--- src/rtl/alu_share_arb_if.sv ---
// Handshake and result bus between two requesters and the shared add/sub arbiter.
// Each requester sees valid/ready on its own request and response channel; the data bus is shared.
interface alu_share_arb_if #(
  parameter int WIDTH = 64
);
  logic             req0_valid;
  logic             req0_ready;
  logic [WIDTH-1:0] req0_a;
  logic [WIDTH-1:0] req0_b;
  logic             req0_sub;
  logic             req1_valid;
  logic             req1_ready;
  logic [WIDTH-1:0] req1_a;
  logic [WIDTH-1:0] req1_b;
  logic             req1_sub;
  logic             rsp0_valid;
  logic             rsp0_ready;
  logic             rsp1_valid;
  logic             rsp1_ready;
  logic [WIDTH-1:0] rsp_data;
  logic             rsp_of;
  logic             rsp_c;
  logic [15:0]      ops0_cnt;
  logic [15:0]      ops1_cnt;

  modport master (
    output req0_valid, req0_a, req0_b, req0_sub, rsp0_ready,
    output req1_valid, req1_a, req1_b, req1_sub, rsp1_ready,
    input  req0_ready, req1_ready, rsp0_valid, rsp1_valid,
    input  rsp_data, rsp_of, rsp_c, ops0_cnt, ops1_cnt
  );

  modport slave (
    input  req0_valid, req0_a, req0_b, req0_sub, rsp0_ready,
    input  req1_valid, req1_a, req1_b, req1_sub, rsp1_ready,
    output req0_ready, req1_ready, rsp0_valid, rsp1_valid,
    output rsp_data, rsp_of, rsp_c, ops0_cnt, ops1_cnt
  );
endinterface

--- src/rtl/alu_share_arb.sv ---
// Two-requester round-robin arbiter in front of one shared add/sub datapath.
// Handshake: a beat moves on any rising edge where valid && ready; ready never waits on the same-cycle ready of the other side.
module alu_share_arb #(
  parameter int WIDTH = 64
) (
  input  logic              clk,
  input  logic              reset,
  alu_share_arb_if.slave    bus,
  output logic [1:0]        dbg_state
);

  typedef enum logic [1:0] {
    IDLE = 2'd0,
    EXEC = 2'd1,
    RESP = 2'd2
  } state_e;

  state_e           state_q, state_d;
  logic             last_q, last_d;
  logic             id_q, id_d;
  logic             sub_q, sub_d;
  logic [WIDTH-1:0] a_q, a_d;
  logic [WIDTH-1:0] b_q, b_d;
  logic [WIDTH-1:0] data_q, data_d;
  logic             of_q, of_d;
  logic             c_q, c_d;
  logic [15:0]      cnt0_q, cnt0_d;
  logic [15:0]      cnt1_q, cnt1_d;

  logic             gnt_v;
  logic             gnt_id;
  logic             ready0, ready1;
  logic             rsp0_v, rsp1_v;
  logic [WIDTH-1:0] b_eff;
  logic [WIDTH:0]   sum;
  logic             carry_into_msb;

  // Subtraction reuses the adder as A + ~B + 1; carry-in is the sub flag itself.
  assign b_eff          = sub_q ? ~b_q : b_q;
  assign sum            = {1'b0, a_q} + {1'b0, b_eff} + {{WIDTH{1'b0}}, sub_q};
  assign carry_into_msb = sum[WIDTH-1] ^ a_q[WIDTH-1] ^ b_eff[WIDTH-1];

  // On a tie the requester that did not win last time gets the grant.
  assign gnt_v  = bus.req0_valid | bus.req1_valid;
  assign gnt_id = (bus.req0_valid && bus.req1_valid) ? ~last_q : bus.req1_valid;

  always_comb begin
    state_d = state_q;
    last_d  = last_q;
    id_d    = id_q;
    sub_d   = sub_q;
    a_d     = a_q;
    b_d     = b_q;
    data_d  = data_q;
    of_d    = of_q;
    c_d     = c_q;
    cnt0_d  = cnt0_q;
    cnt1_d  = cnt1_q;
    ready0  = 1'b0;
    ready1  = 1'b0;
    rsp0_v  = 1'b0;
    rsp1_v  = 1'b0;
    case (state_q)
      IDLE: begin
        ready0 = gnt_v & ~gnt_id;
        ready1 = gnt_v & gnt_id;
        if (gnt_v) begin
          id_d    = gnt_id;
          last_d  = gnt_id;
          a_d     = gnt_id ? bus.req1_a   : bus.req0_a;
          b_d     = gnt_id ? bus.req1_b   : bus.req0_b;
          sub_d   = gnt_id ? bus.req1_sub : bus.req0_sub;
          state_d = EXEC;
        end
      end
      EXEC: begin
        data_d  = sum[WIDTH-1:0];
        of_d    = carry_into_msb ^ sum[WIDTH];
        // Borrow is the inverted carry when subtracting.
        c_d     = sum[WIDTH] ^ sub_q;
        state_d = RESP;
      end
      RESP: begin
        rsp0_v = ~id_q;
        rsp1_v = id_q;
        if (id_q ? bus.rsp1_ready : bus.rsp0_ready) begin
          if (!id_q && cnt0_q != 16'hFFFF) cnt0_d = cnt0_q + 16'd1;
          if (id_q && cnt1_q != 16'hFFFF)  cnt1_d = cnt1_q + 16'd1;
          state_d = IDLE;
        end
      end
      default: state_d = IDLE;
    endcase
  end

  always_ff @(posedge clk) begin
    if (reset) begin
      state_q <= IDLE;
      last_q  <= 1'b1;
      id_q    <= 1'b0;
      sub_q   <= 1'b0;
      a_q     <= '0;
      b_q     <= '0;
      data_q  <= '0;
      of_q    <= 1'b0;
      c_q     <= 1'b0;
      cnt0_q  <= '0;
      cnt1_q  <= '0;
    end else begin
      state_q <= state_d;
      last_q  <= last_d;
      id_q    <= id_d;
      sub_q   <= sub_d;
      a_q     <= a_d;
      b_q     <= b_d;
      data_q  <= data_d;
      of_q    <= of_d;
      c_q     <= c_d;
      cnt0_q  <= cnt0_d;
      cnt1_q  <= cnt1_d;
    end
  end

  assign bus.req0_ready = ready0;
  assign bus.req1_ready = ready1;
  assign bus.rsp0_valid = rsp0_v;
  assign bus.rsp1_valid = rsp1_v;
  assign bus.rsp_data   = data_q;
  assign bus.rsp_of     = of_q;
  assign bus.rsp_c      = c_q;
  assign bus.ops0_cnt   = cnt0_q;
  assign bus.ops1_cnt   = cnt1_q;
  assign dbg_state      = state_q;

endmodule

--- src/flat_wrapper.sv ---
// flat-port wrapper written by rule: the top's interface ports become plain ports
module alu_share_arb_flat 
#(
  parameter int WIDTH = 64
)
  (clk, reset, dbg_state, bus_req0_valid, bus_req0_a, bus_req0_b, bus_req0_sub, bus_rsp0_ready, bus_req1_valid, bus_req1_a, bus_req1_b, bus_req1_sub, bus_rsp1_ready, bus_req0_ready, bus_req1_ready, bus_rsp0_valid, bus_rsp1_valid, bus_rsp_data, bus_rsp_of, bus_rsp_c, bus_ops0_cnt, bus_ops1_cnt);
  alu_share_arb_if #(.WIDTH(WIDTH)) bus_i ();
  input  logic clk;
  input  logic reset;
  output logic [1:0] dbg_state;
  input wire logic [$bits(bus_i.req0_valid)-1:0] bus_req0_valid;
  input wire logic [$bits(bus_i.req0_a)-1:0] bus_req0_a;
  input wire logic [$bits(bus_i.req0_b)-1:0] bus_req0_b;
  input wire logic [$bits(bus_i.req0_sub)-1:0] bus_req0_sub;
  input wire logic [$bits(bus_i.rsp0_ready)-1:0] bus_rsp0_ready;
  input wire logic [$bits(bus_i.req1_valid)-1:0] bus_req1_valid;
  input wire logic [$bits(bus_i.req1_a)-1:0] bus_req1_a;
  input wire logic [$bits(bus_i.req1_b)-1:0] bus_req1_b;
  input wire logic [$bits(bus_i.req1_sub)-1:0] bus_req1_sub;
  input wire logic [$bits(bus_i.rsp1_ready)-1:0] bus_rsp1_ready;
  output wire logic [$bits(bus_i.req0_ready)-1:0] bus_req0_ready;
  output wire logic [$bits(bus_i.req1_ready)-1:0] bus_req1_ready;
  output wire logic [$bits(bus_i.rsp0_valid)-1:0] bus_rsp0_valid;
  output wire logic [$bits(bus_i.rsp1_valid)-1:0] bus_rsp1_valid;
  output wire logic [$bits(bus_i.rsp_data)-1:0] bus_rsp_data;
  output wire logic [$bits(bus_i.rsp_of)-1:0] bus_rsp_of;
  output wire logic [$bits(bus_i.rsp_c)-1:0] bus_rsp_c;
  output wire logic [$bits(bus_i.ops0_cnt)-1:0] bus_ops0_cnt;
  output wire logic [$bits(bus_i.ops1_cnt)-1:0] bus_ops1_cnt;
  assign bus_i.req0_valid = bus_req0_valid;
  assign bus_i.req0_a = bus_req0_a;
  assign bus_i.req0_b = bus_req0_b;
  assign bus_i.req0_sub = bus_req0_sub;
  assign bus_i.rsp0_ready = bus_rsp0_ready;
  assign bus_i.req1_valid = bus_req1_valid;
  assign bus_i.req1_a = bus_req1_a;
  assign bus_i.req1_b = bus_req1_b;
  assign bus_i.req1_sub = bus_req1_sub;
  assign bus_i.rsp1_ready = bus_rsp1_ready;
  assign bus_req0_ready = bus_i.req0_ready;
  assign bus_req1_ready = bus_i.req1_ready;
  assign bus_rsp0_valid = bus_i.rsp0_valid;
  assign bus_rsp1_valid = bus_i.rsp1_valid;
  assign bus_rsp_data = bus_i.rsp_data;
  assign bus_rsp_of = bus_i.rsp_of;
  assign bus_rsp_c = bus_i.rsp_c;
  assign bus_ops0_cnt = bus_i.ops0_cnt;
  assign bus_ops1_cnt = bus_i.ops1_cnt;
  alu_share_arb #(.WIDTH(WIDTH)) u_core (.clk(clk), .reset(reset), .bus(bus_i), .dbg_state(dbg_state));
endmodule
--- config.mk ---
export PLATFORM = asap7
export DESIGN_NAME = alu_share_arb_flat
export DESIGN_NICKNAME = d
export VERILOG_FILES = /design/src/rtl/alu_share_arb_if.sv /design/src/rtl/alu_share_arb.sv /design/src/flat_wrapper.sv
export SDC_FILE = /design/constraint.sdc
export NUM_CORES = 1
export LEC_CHECK = 0
export BUFFER_PORTS_ARGS = -buffer_cell BUFx2_ASAP7_75t_R
export CORE_MARGIN = 2
export CORE_UTILIZATION = 53
export CORNER = BC
export DETAILED_ROUTE_END_ITERATION = 8
export PLACE_DENSITY = 0.87
export SYNTH_ARGS = -nofsm -noshare
export SYNTH_HDL_FRONTEND = slang
export SYNTH_SLANG_ARGS = --single-unit
--- constraint.sdc ---
# times in ps, capacitances in fF
create_clock -name clk -period 430 [get_ports clk]
set_input_delay 0 -clock clk [delete_from_list [all_inputs] [get_ports clk]]
set_output_delay 0 -clock clk [all_outputs]
set_load 5 [all_outputs]
==> metrics, run 1 <==
GRT Residual Overflow 0; Clock Skews slightly above 9 ps; worst endpoint data arrival time between 400 and 500 ps; via count approximately 28000; max-cap violations 0; Setup crit start kind flop; hold buffers post-CTS ~550; GR Util All Layers 13.53%; Initial Util between 50% and 60%; post-layout min period 433.9 ps; filler cell count 2204; 1st-iter DRT viols about 900; number of I/O pins approximately 370; largest net degree at the start of global routing between 80 and 90; CTS Sinks about 230; final critical-path share of the clock period 100.9%; fin area around 360 um2; CTS resizes 0; Die Y about 27 um; Setup WS pre-CTS 53.77 ps; register area share after synthesis a little under a quarter; Area Overhead vs Synth 27.95%; Worst Setup End Kind flop; width of the die roughly 27 um; final hold vios 3; H-tree depth 1; multi-input logic area 195.2 um2; worst slew pin tran 218.4 ps; Post-synth ARST share 0%; Synth cell types between 40 and 50; row cnt 85; global-route wire length before repair between 10000 and 15000 um; Final HPWL DP 6197 um; routability cong. ~0.66; Crit Path Class flop to flop; Max clock buf depth 3; core area about 530 um2; Critical Path Fanout Max 82; failing checks negative hold slack, negative setup slack; setup violators final 2; Synth Flop Type DFFHQNx1; Cell Area, Synth roughly 280 um2; Pwr Density about 10000 nW/um2; Routed WL per cell 2.792 um; Worst Path Required just under 500 ps; Slew Viols, Final 0; ratio of cells with drive above 1 in the final layout around three fifths; Die Area ~740 um2; CTS Buf Count 15; Setup Fix Bufs, Post-CTS 0; CTS tree done; WHS -1.051 ps; Remaining DRCs 0; Max-slew headroom between 30% and 40%; via/cell ratio approximately 8.1; clk slew on worst S/H paths between 10 and 15 ps; worst min-delay path class input pin to flop; Ant. Diodes 0; final net count ~3500; DRT Wirelength 9574 um; Post-Syn Area per Cell roughly 0.12 um2; Syn. warnings 1; placed cell area a little over 300 um2; status finished with violations; PnR worst setup slack -3.917 ps; post-route ant nets 0; Root Buffer BUFx8; VDD IR-drop max about 4 mV; RSZ-0062 raised after global routing no; highest clock rate around 2300 MHz; syn nets around 2600; cells after synthesis 2313; P_leak roughly 240 nW; flop and latch count out of synthesis roughly 230; drt first pass iters 4; worst skew pair latency 69 ps; # port buffers 367; vias in the first global route 23599; FF/Latch Area about 67 um2
[cell type report]
cell class,count,share of cell area [%]
Timing Repair Buffer,1085,21.96
Tap cell,170,1.363
Clock inverter,7,0.4971
Sequential cell,231,18.53
Clock buffer,19,1.515
Multi-Input combinational cell,1714,53.67
Inverter,203,2.458
[cell usage after synthesis (all sizes together) (11+ instances only)]
library cell  instances  area (um2)
NAND3                16       2.566
OR3                 144       12.60
AO31                 14       3.266
OAI21                32       3.732
AND3                 65       5.686
NOR2                 99       8.719
OAI22                11       1.604
BUF                 165       12.86
OR4                  15       1.531
AO32                 30       3.499
XNOR2               201       32.37
AO21                189       16.53
AOI21                55       6.415
OA211               154       17.96
AOI211               18       3.149
INV                 203       8.894
XOR2                 48       7.698
AND2                166       14.52
NAND2               124       10.85
DFFHQN              231       67.36
AO222                64       11.20
OR2                  66       5.774
AO22                 13       1.706
OA21                121       12.35
OA22                 17       2.479
[power breakdown]
group	total, mW	internal (mW)	switching, mW
clock	0.727	0.385	0.343
combinational	1.83	0.992	0.837
sequential	1.07	0.936	0.130
[cell usage in the layout (no fill, tap or decap), types with 4 or more instances in the layout]
cell | Yosys | final
OA222x2 | 4 | 4
AO22x1 | 13 | 13
OA31x2 | 9 | 9
AND3x1 | 65 | 64
OA211x2 | 154 | 154
OAI21x1 | 32 | 32
AOI211x1 | 18 | 18
INVx1 | 202 | 201
XNOR2x2 | 192 | 192
BUFx3 | 12 | 13
OA22x2 | 17 | 17
OR3x1 | 144 | 144
XOR2x2 | 48 | 48
OAI22x1 | 11 | 11
AO31x2 | 14 | 14
BUFx6f | 4 | 8
AO221x1 | 7 | 7
NOR2x1 | 98 | 98
AND4x1 | 4 | 4
OA221x2 | 4 | 4
OA21x2 | 121 | 121
OR2x2 | 66 | 66
NAND2x1 | 124 | 123
AO32x1 | 30 | 30
NOR3x1 | 7 | 7
XNOR2x1 | 9 | 9
BUFx2 | 144 | 1064
DFFHQNx1 | 231 | 230
OR4x1 | 15 | 15
NAND3x1 | 16 | 16
AO222x2 | 64 | 64
AO21x1 | 189 | 188
BUFx16f | 0 | 12
AND2x2 | 166 | 166
OR5x1 | 4 | 4
AOI21x1 | 55 | 55
[metrics by stage]
step / cells / power, mW / utilization (%) / setup TNS (ps)
floorplan: 2313 / 2.438 / - / 0
CTS: 3280 / 3.526 / 66.67 / 0
finish: 3429 / 3.622 / 68.72 / -5.716
detailed placement: 2706 / 2.651 / 57.74 / 0
global route: 3429 / 3.691 / 68.72 / 0
global placement: 2706 / 2.630 / 57.74 / 0
[worst max-delay path: stages, from the launching register on]
cell and delay, ps:
DFFHQNx3 73, BUFx6f 32, BUFx6f 48, XNOR2x2 28, XNOR2x2 31, NOR2x2 16
AND4x1 24, INVx1 9, OA21x2 17, OA211x2 26, AOI221x1 11, AND4x2 26
[state kept, by name, indices dropped and copies added, names as in the netlist]
signal and cells:
u_core.bus.rsp_data 64, u_core.b_q 64, u_core.sub_q 1, u_core.dbg_state 2, u_core.bus.ops1_cnt 16, u_core.bus.ops0_cnt 16, u_core.id_q 1, u_core.last_q 1
u_core.bus.rsp_of 1, u_core.a_q 64, u_core.bus.rsp_c 1
[worst paths after layout]
| path | endpoint | cells after the start | start | slack [ps] |
|---|---|---|---|---|
| hold reg to reg | u_core.bus.rsp_data[35] | 2 | u_core.bus.rsp_data[35] | 46 |
| setup / recovery | u_core.bus.rsp_data[58] | 11 | u_core.sub_q | -4 |
| setup reg to reg | u_core.bus.rsp_data[58] | 11 | u_core.sub_q | -4 |
| hold / removal | u_core.b_q[4] | 6 | bus_req0_b[4] | -1 |
[routing by layer]
metal | wire (um) | global-route usage, % | up-vias | share of wire (%)
M7 | 9 | 0 | - | 0.094
M6 | 6 | 0 | 4 | 0.063
M5 | 442 | 3.370 | 6 | 4.6
M4 | 1573 | 5.782 | 411 | 16
M3 | 4455 | 26.28 | 2952 | 47
M2 | 3087 | 30.54 | 14413 | 32
M1 | - | - | 10011 | -
[kinds of logic after synthesis]
| kind of cell | Yosys count | synth area share (%) |
|---|---|---|
| simple gates | 712 | 22.68 |
| compound gates | 749 | 31.66 |
| fa+ha+maj | 4 | 0.2103 |
| buf+inv | 368 | 7.654 |
| flops | 231 | 23.70 |
| xor+xnor | 249 | 14.10 |
(Power assumes the default switching activity.)
==> inputs of run 2 (changes only) <==
--- a/config.mk
+++ b/config.mk
@@ -7,10 +7,10 @@
 export LEC_CHECK = 0
 export BUFFER_PORTS_ARGS = -buffer_cell BUFx2_ASAP7_75t_R
 export CORE_MARGIN = 2
-export CORE_UTILIZATION = 53
+export CORE_UTILIZATION = 50
 export CORNER = BC
 export DETAILED_ROUTE_END_ITERATION = 8
-export PLACE_DENSITY = 0.87
+export PLACE_DENSITY = 0.83
 export SYNTH_ARGS = -nofsm -noshare
 export SYNTH_HDL_FRONTEND = slang
 export SYNTH_SLANG_ARGS = --single-unit
==> metrics, run 2 (same netlist as run 1, synthesis figures left out) <==
TNS Setup 0 ps (+5.716 ps); ratio of cells with drive above 1 in the final layout 60.24% (-0.63 points); Initial Util 50.92% (-2.8 points); CTS Buf Count 14 (-1); 1st-iter DRT viols 790 (-14%); Max clock buf depth 3 (unchanged); WHS 1.035 ps (+2.086 ps); Worst Path Required 486 ps (+2 ps); Setup Fix Bufs, Post-CTS 0 (unchanged); Routed WL per cell 2.746 um (-1.6%); CTS Sinks 231 (unchanged); Critical Path Fanout Max 84 (+2.4%); hold buffers post-CTS 548 (unchanged); VDD IR-drop max 4.247 mV (+5.2%); Comb pwr share 51.6% (+1.1 points); final critical-path share of the clock period 90.22% (-11 points); Die Area 775.2 um2 (+5.1%); M4 Routed Length 1494 um (-5.0%); routability cong. 0.6471 (-1.4%); drt first pass iters 4 (unchanged); Setup crit start kind flop; clk slew on worst S/H paths 17 ps (+3 ps); WL M2 3155 um (+2.2%); max-cap violations 0 (unchanged); Remaining DRCs 0 (unchanged); Reg power frac 30.3% (+0.9 points); core area 558.1 um2 (+5.5%); row cnt 87 (+2.4%); internal power 2.251 mW (-2.6%); Hold Path Depth 6 (unchanged); Pwr Total 3.514 mW (-3.0%); most common cell after layout, fill and taps aside BUFx2; largest net degree at the start of global routing 105 (+24%); width of the die 27.84 um (+2.5%); highest clock rate 2578 MHz (+12%); Finished Layout Cells 3381 (-1.4%); GR Util All Layers 12.86% (-0.68 points); Area Overhead vs Synth 26.08%; post-layout min period 387.9 ps (-45.98 ps); worst endpoint data arrival time 444 ps (-44 ps); sw frac 35.93% (-0.24 points); Worst Setup End Kind flop; CTS resizes 0 (unchanged); Die Y 27.84 um (+2.5%); final hold vios 0 (-3); number of I/O pins 368 (unchanged); H-tree depth 1 (unchanged); commonest cells after routing, fill and taps aside 1013 x BUFx2, 230 x DFFHQNx1, 201 x INVx1; P_leak 241.0 nW (-1.3%); DP Cell Count 2714 (+0.30%); Ant. Diodes 0 (unchanged); Max-slew headroom 39.14% (+7.4 points); Crit Path Class flop to flop; via count 27199 (-2.2%); P_sw 1.262 mW (-3.6%); Root Buffer BUFx8; DRT Wirelength 9285 um (-3.0%); RSZ-0062 raised after global routing no; global-route wire length before repair 12840 um (-0.78%); worst slew pin tran 194.7 ps (-23.63 ps); status finished clean; via/cell ratio 8.045 (-0.76%); final net count 3464 (-1.5%); worst min-delay path class input pin to flop; Pwr Density 9806 nW/um2 (-1.5%); worst skew pair latency 67 ps (-2 ps); Clock Skews 7.823 ps (-1.532 ps); PnR worst setup slack 42.06 ps (+45.98 ps); Clk network pwr share 18.1% (-2.0 points); Slew Viols, Final 0 (unchanged); GRT Residual Overflow 0 (unchanged); M3 Routed Length 4202 um (-5.7%); vias in the first global route 23498 (-0.43%); # port buffers 367 (unchanged); setup violators final 0 (-2); Final HPWL DP 6292 um (+1.5%); CTS tree done; DR top layer M6; post-route ant nets 0 (unchanged); Setup WS pre-CTS 54.22 ps (+0.4539 ps); Worst Reg-to-Reg Cells 11 (unchanged)
[run 2: cell types whose count changed in the layout (fill, tap and decap cells not counted)]
| cell | before | now |
|---|---|---|
| BUFx12 | 3 | 1 |
| BUFx2 | 1064 | 1013 |
| BUFx24 | 1 | 0 |
| BUFx3 | 13 | 15 |
| BUFx4f | 0 | 3 |
| BUFx6f | 8 | 10 |
| CKINVDCx16 | 1 | 0 |
| CKINVDCx6p67 | 3 | 0 |
| INVx5 | 1 | 0 |
| INVx6 | 0 | 1 |
| INVx8 | 1 | 0 |
[run 2: worst max-delay path, stage by stage, from the launching register on]
cell	delay (ps)
DFFHQNx3	70
BUFx6f	38
XNOR2x2	42
XNOR2x2	34
NOR2x1	14
AND3x1	22
AND2x2	21
NAND2x1	7
AO21x1	17
OA211x2	32
NOR3x1	12
OA31x2	22
[run 2: through the flow]
stage               cell area [um2]  utilization (%)
floorplan                     284.4                -
global placement              306.1            54.85
detailed placement            306.1            54.85
CTS                           351.4            62.97
global route                  358.4            64.21
finish                        358.4            64.21
[run 2: layout make-up]
type / count / area [um2]
tap: 174 / 5.074
sequential: 231 / 67.39
inverter: 203 / 8.938
multi-input combinational: 1714 / 195.2
fill: 2433 / 199.8
timing repair buffer: 1035 / 76.40
clock inverter: 2 / 0.1895
clock buffer: 22 / 5.176
[run 2: routing by layer]
metal,global-route usage (%),vias up
M1,-,9908
M2,29.95,14178
M3,24.30,2728
M4,5.388,379
M5,3.237,6
M6,0,0
M7,0,-
[run 2: power groups by stage]
stage,registers [mW],logic [mW],clock network [mW]
after floorplan,1.03,1.41,0
after global placement,1.08,1.55,0
after detailed placement,1.08,1.57,0
after CTS,1.06,1.75,0.632
after global routing,1.07,1.86,0.655
final,1.07,1.81,0.636
[run 2: path summary, 6_finish.rpt]
check / slack, ps / from / end
max: 42 / u_core.sub_q / u_core.bus.rsp_of
min: 1 / bus_req0_b[20] / u_core.b_q[20]
max reg2reg: 42 / u_core.sub_q / u_core.bus.rsp_of
min reg2reg: 46 / u_core.bus.rsp_data[56] / u_core.bus.rsp_data[56]
==> inputs of run 3 (changes only) <==
--- a/config.mk
+++ b/config.mk
@@ -7,10 +7,11 @@
 export LEC_CHECK = 0
 export BUFFER_PORTS_ARGS = -buffer_cell BUFx2_ASAP7_75t_R
 export CORE_MARGIN = 2
-export CORE_UTILIZATION = 50
+export CORE_UTILIZATION = 53
 export CORNER = BC
 export DETAILED_ROUTE_END_ITERATION = 8
-export PLACE_DENSITY = 0.83
+export PLACE_DENSITY = 0.87
+export REMOVE_ABC_BUFFERS = 1
 export SYNTH_ARGS = -nofsm -noshare
 export SYNTH_HDL_FRONTEND = slang
 export SYNTH_SLANG_ARGS = --single-unit
==> metrics, run 3 (same netlist as run 1, synthesis figures left out) <==
Max clock buf depth 3 (unchanged); DRT Wirelength 8538 um (-8.0%); Finished Layout Cells 3382 (+0.030%); CTS Buf Count 15 (+1); Remaining DRCs 0 (unchanged); P_leak 241.5 nW (+0.20%); largest net degree at the start of global routing 72 (-31%); H-tree depth 1 (unchanged); post-route ant nets 0 (unchanged); Setup crit start kind flop; 1st-iter DRT viols 829 (+4.9%); Routed WL per cell 2.525 um (-8.1%); vias in the first global route 23808 (+1.3%); Clock Skews 6.440 ps (-1.383 ps); highest clock rate 2445 MHz (-5.2%); global-route wire length before repair 12540 um (-2.3%); Final HPWL DP 6017 um (-4.4%); Pwr Density 9759 nW/um2 (-0.47%); Ant. Diodes 0 (unchanged); via count 26159 (-3.8%); status finished clean; post-layout min period 409.1 ps (+21.11 ps); row cnt 85 (-2.3%); core area 529.2 um2 (-5.2%); CTS resizes 0 (unchanged); worst min-delay path class input pin to flop; final net count 3469 (+0.14%); Final Util 67.93% (+3.7 points); Worst Path Required 483 ps (-2 ps); M3 Routed Length 4316 um (+2.7%); drt first pass iters 4 (unchanged); width of the die 27.16 um (-2.5%); GRT Residual Overflow 0 (unchanged); RSZ-0062 raised after global routing no; M4 Routed Length 1109 um (-26%); R2R setup slack 21 ps (-21 ps); Root Buffer BUFx8; CTS tree done; DP Cell Count 2714 (unchanged); Worst Setup End Kind flop; VDD IR-drop max 5.547 mV (+31%); Pwr Total 3.508 mW (-0.17%); Crit Path Class flop to flop; commonest cells after routing, fill and taps aside 1013 x BUFx2, 230 x DFFHQNx1, 201 x INVx1; final critical-path share of the clock period 95.13% (+4.9 points); Initial Util 53.71% (+2.8 points); clk slew on worst S/H paths 15 ps (-2 ps); ratio of cells with drive above 1 in the final layout 60.24% (about the same); Setup WS pre-CTS 63.30 ps (+9.073 ps); Critical Path Fanout Max 64 (-24%); Area Overhead vs Synth 26.47%; PnR worst setup slack 20.94 ps (-21.11 ps); # port buffers 367 (unchanged); final hold vios 0 (unchanged); Die Y 27.16 um (-2.5%); worst slew pin tran 236.4 ps (+41.69 ps); WL M2 2694 um (-15%); Slew Viols, Final 0 (unchanged); number of I/O pins 368 (unchanged); via/cell ratio 7.735 (-3.9%); GR Util All Layers 13.04% (+0.19 points); Max-slew headroom 26.11% (-13 points); routability cong. 0.6177 (-4.5%); worst skew pair latency 65 ps (about the same); CTS Sinks 231 (unchanged); worst endpoint data arrival time 462 ps (+19 ps); Die Area 737.5 um2 (-4.9%); setup violators final 0 (unchanged); max-cap violations 0 (unchanged); most common cell after layout, fill and taps aside BUFx2
==> run 3: report_power, final <==
part	leakage [nW]	internal [mW]	switching, mW
combinational	199	0.989	0.809
sequential	37.5	0.938	0.119
clock	5.38	0.339	0.315
total	242	2.27	1.24
==> run 3: routing by layer <==
metal / up-vias / global-route usage (%) / part of all wire, %
M7: - / 0 / 0
M6: 0 / 0 / 0.15
M5: 4 / 3.925 / 4.7
M4: 317 / 3.855 / 13
M3: 1982 / 28.01 / 51
M2: 13942 / 27.25 / 32
M1: 9914 / - / -
==> run 3: path summary, 6_finish.rpt <==
path / from / end / cells after the start
max: u_core.sub_q / u_core.bus.rsp_data[59] / 10
min reg2reg: u_core.bus.rsp_data[37] / u_core.bus.rsp_data[37] / 2
min: bus_req0_b[48] / u_core.b_q[48] / 6
max reg2reg: u_core.sub_q / u_core.bus.rsp_data[59] / 10
==> run 3: area by class of cell <==
type,instances,area (um2)
Multi-Input combinational cell,1714,195.2
Sequential cell,231,67.39
Fill cell,2450,169.7
Timing Repair Buffer,1039,76.81
Inverter,203,8.938
Clock buffer,21,5.176
Tap cell,170,4.957
Clock inverter,4,1.035
==> run 3: per-stage QoR <==
stage	hold slack [ps]	instance area, um2	setup TNS [ps]
after floorplan	-5.266	271.4	-49459
after global placement	27.48	306.4	0
after detailed placement	28.39	306.4	0
after CTS	-13.67	352.6	0
after global routing	-0.3023	359.5	0
final	1.771	359.5	0
==> run 3: critical path, cell delays in order (launching register included) <==
cell and delay, ps:
DFFHQNx3 66, BUFx6f 26, OR3x1 52, AO22x1 28
OR2x2 21, OR3x1 26, AO21x1 17, OA211x2 28
OA21x2 18, NAND3x1 10, AND5x1 31
==> run 3: repair_timing <==
item,4_1_cts,5_1_grt
setup buffers,0,0
hold buffers,549,94
endpoints found under the hold margin,158,79
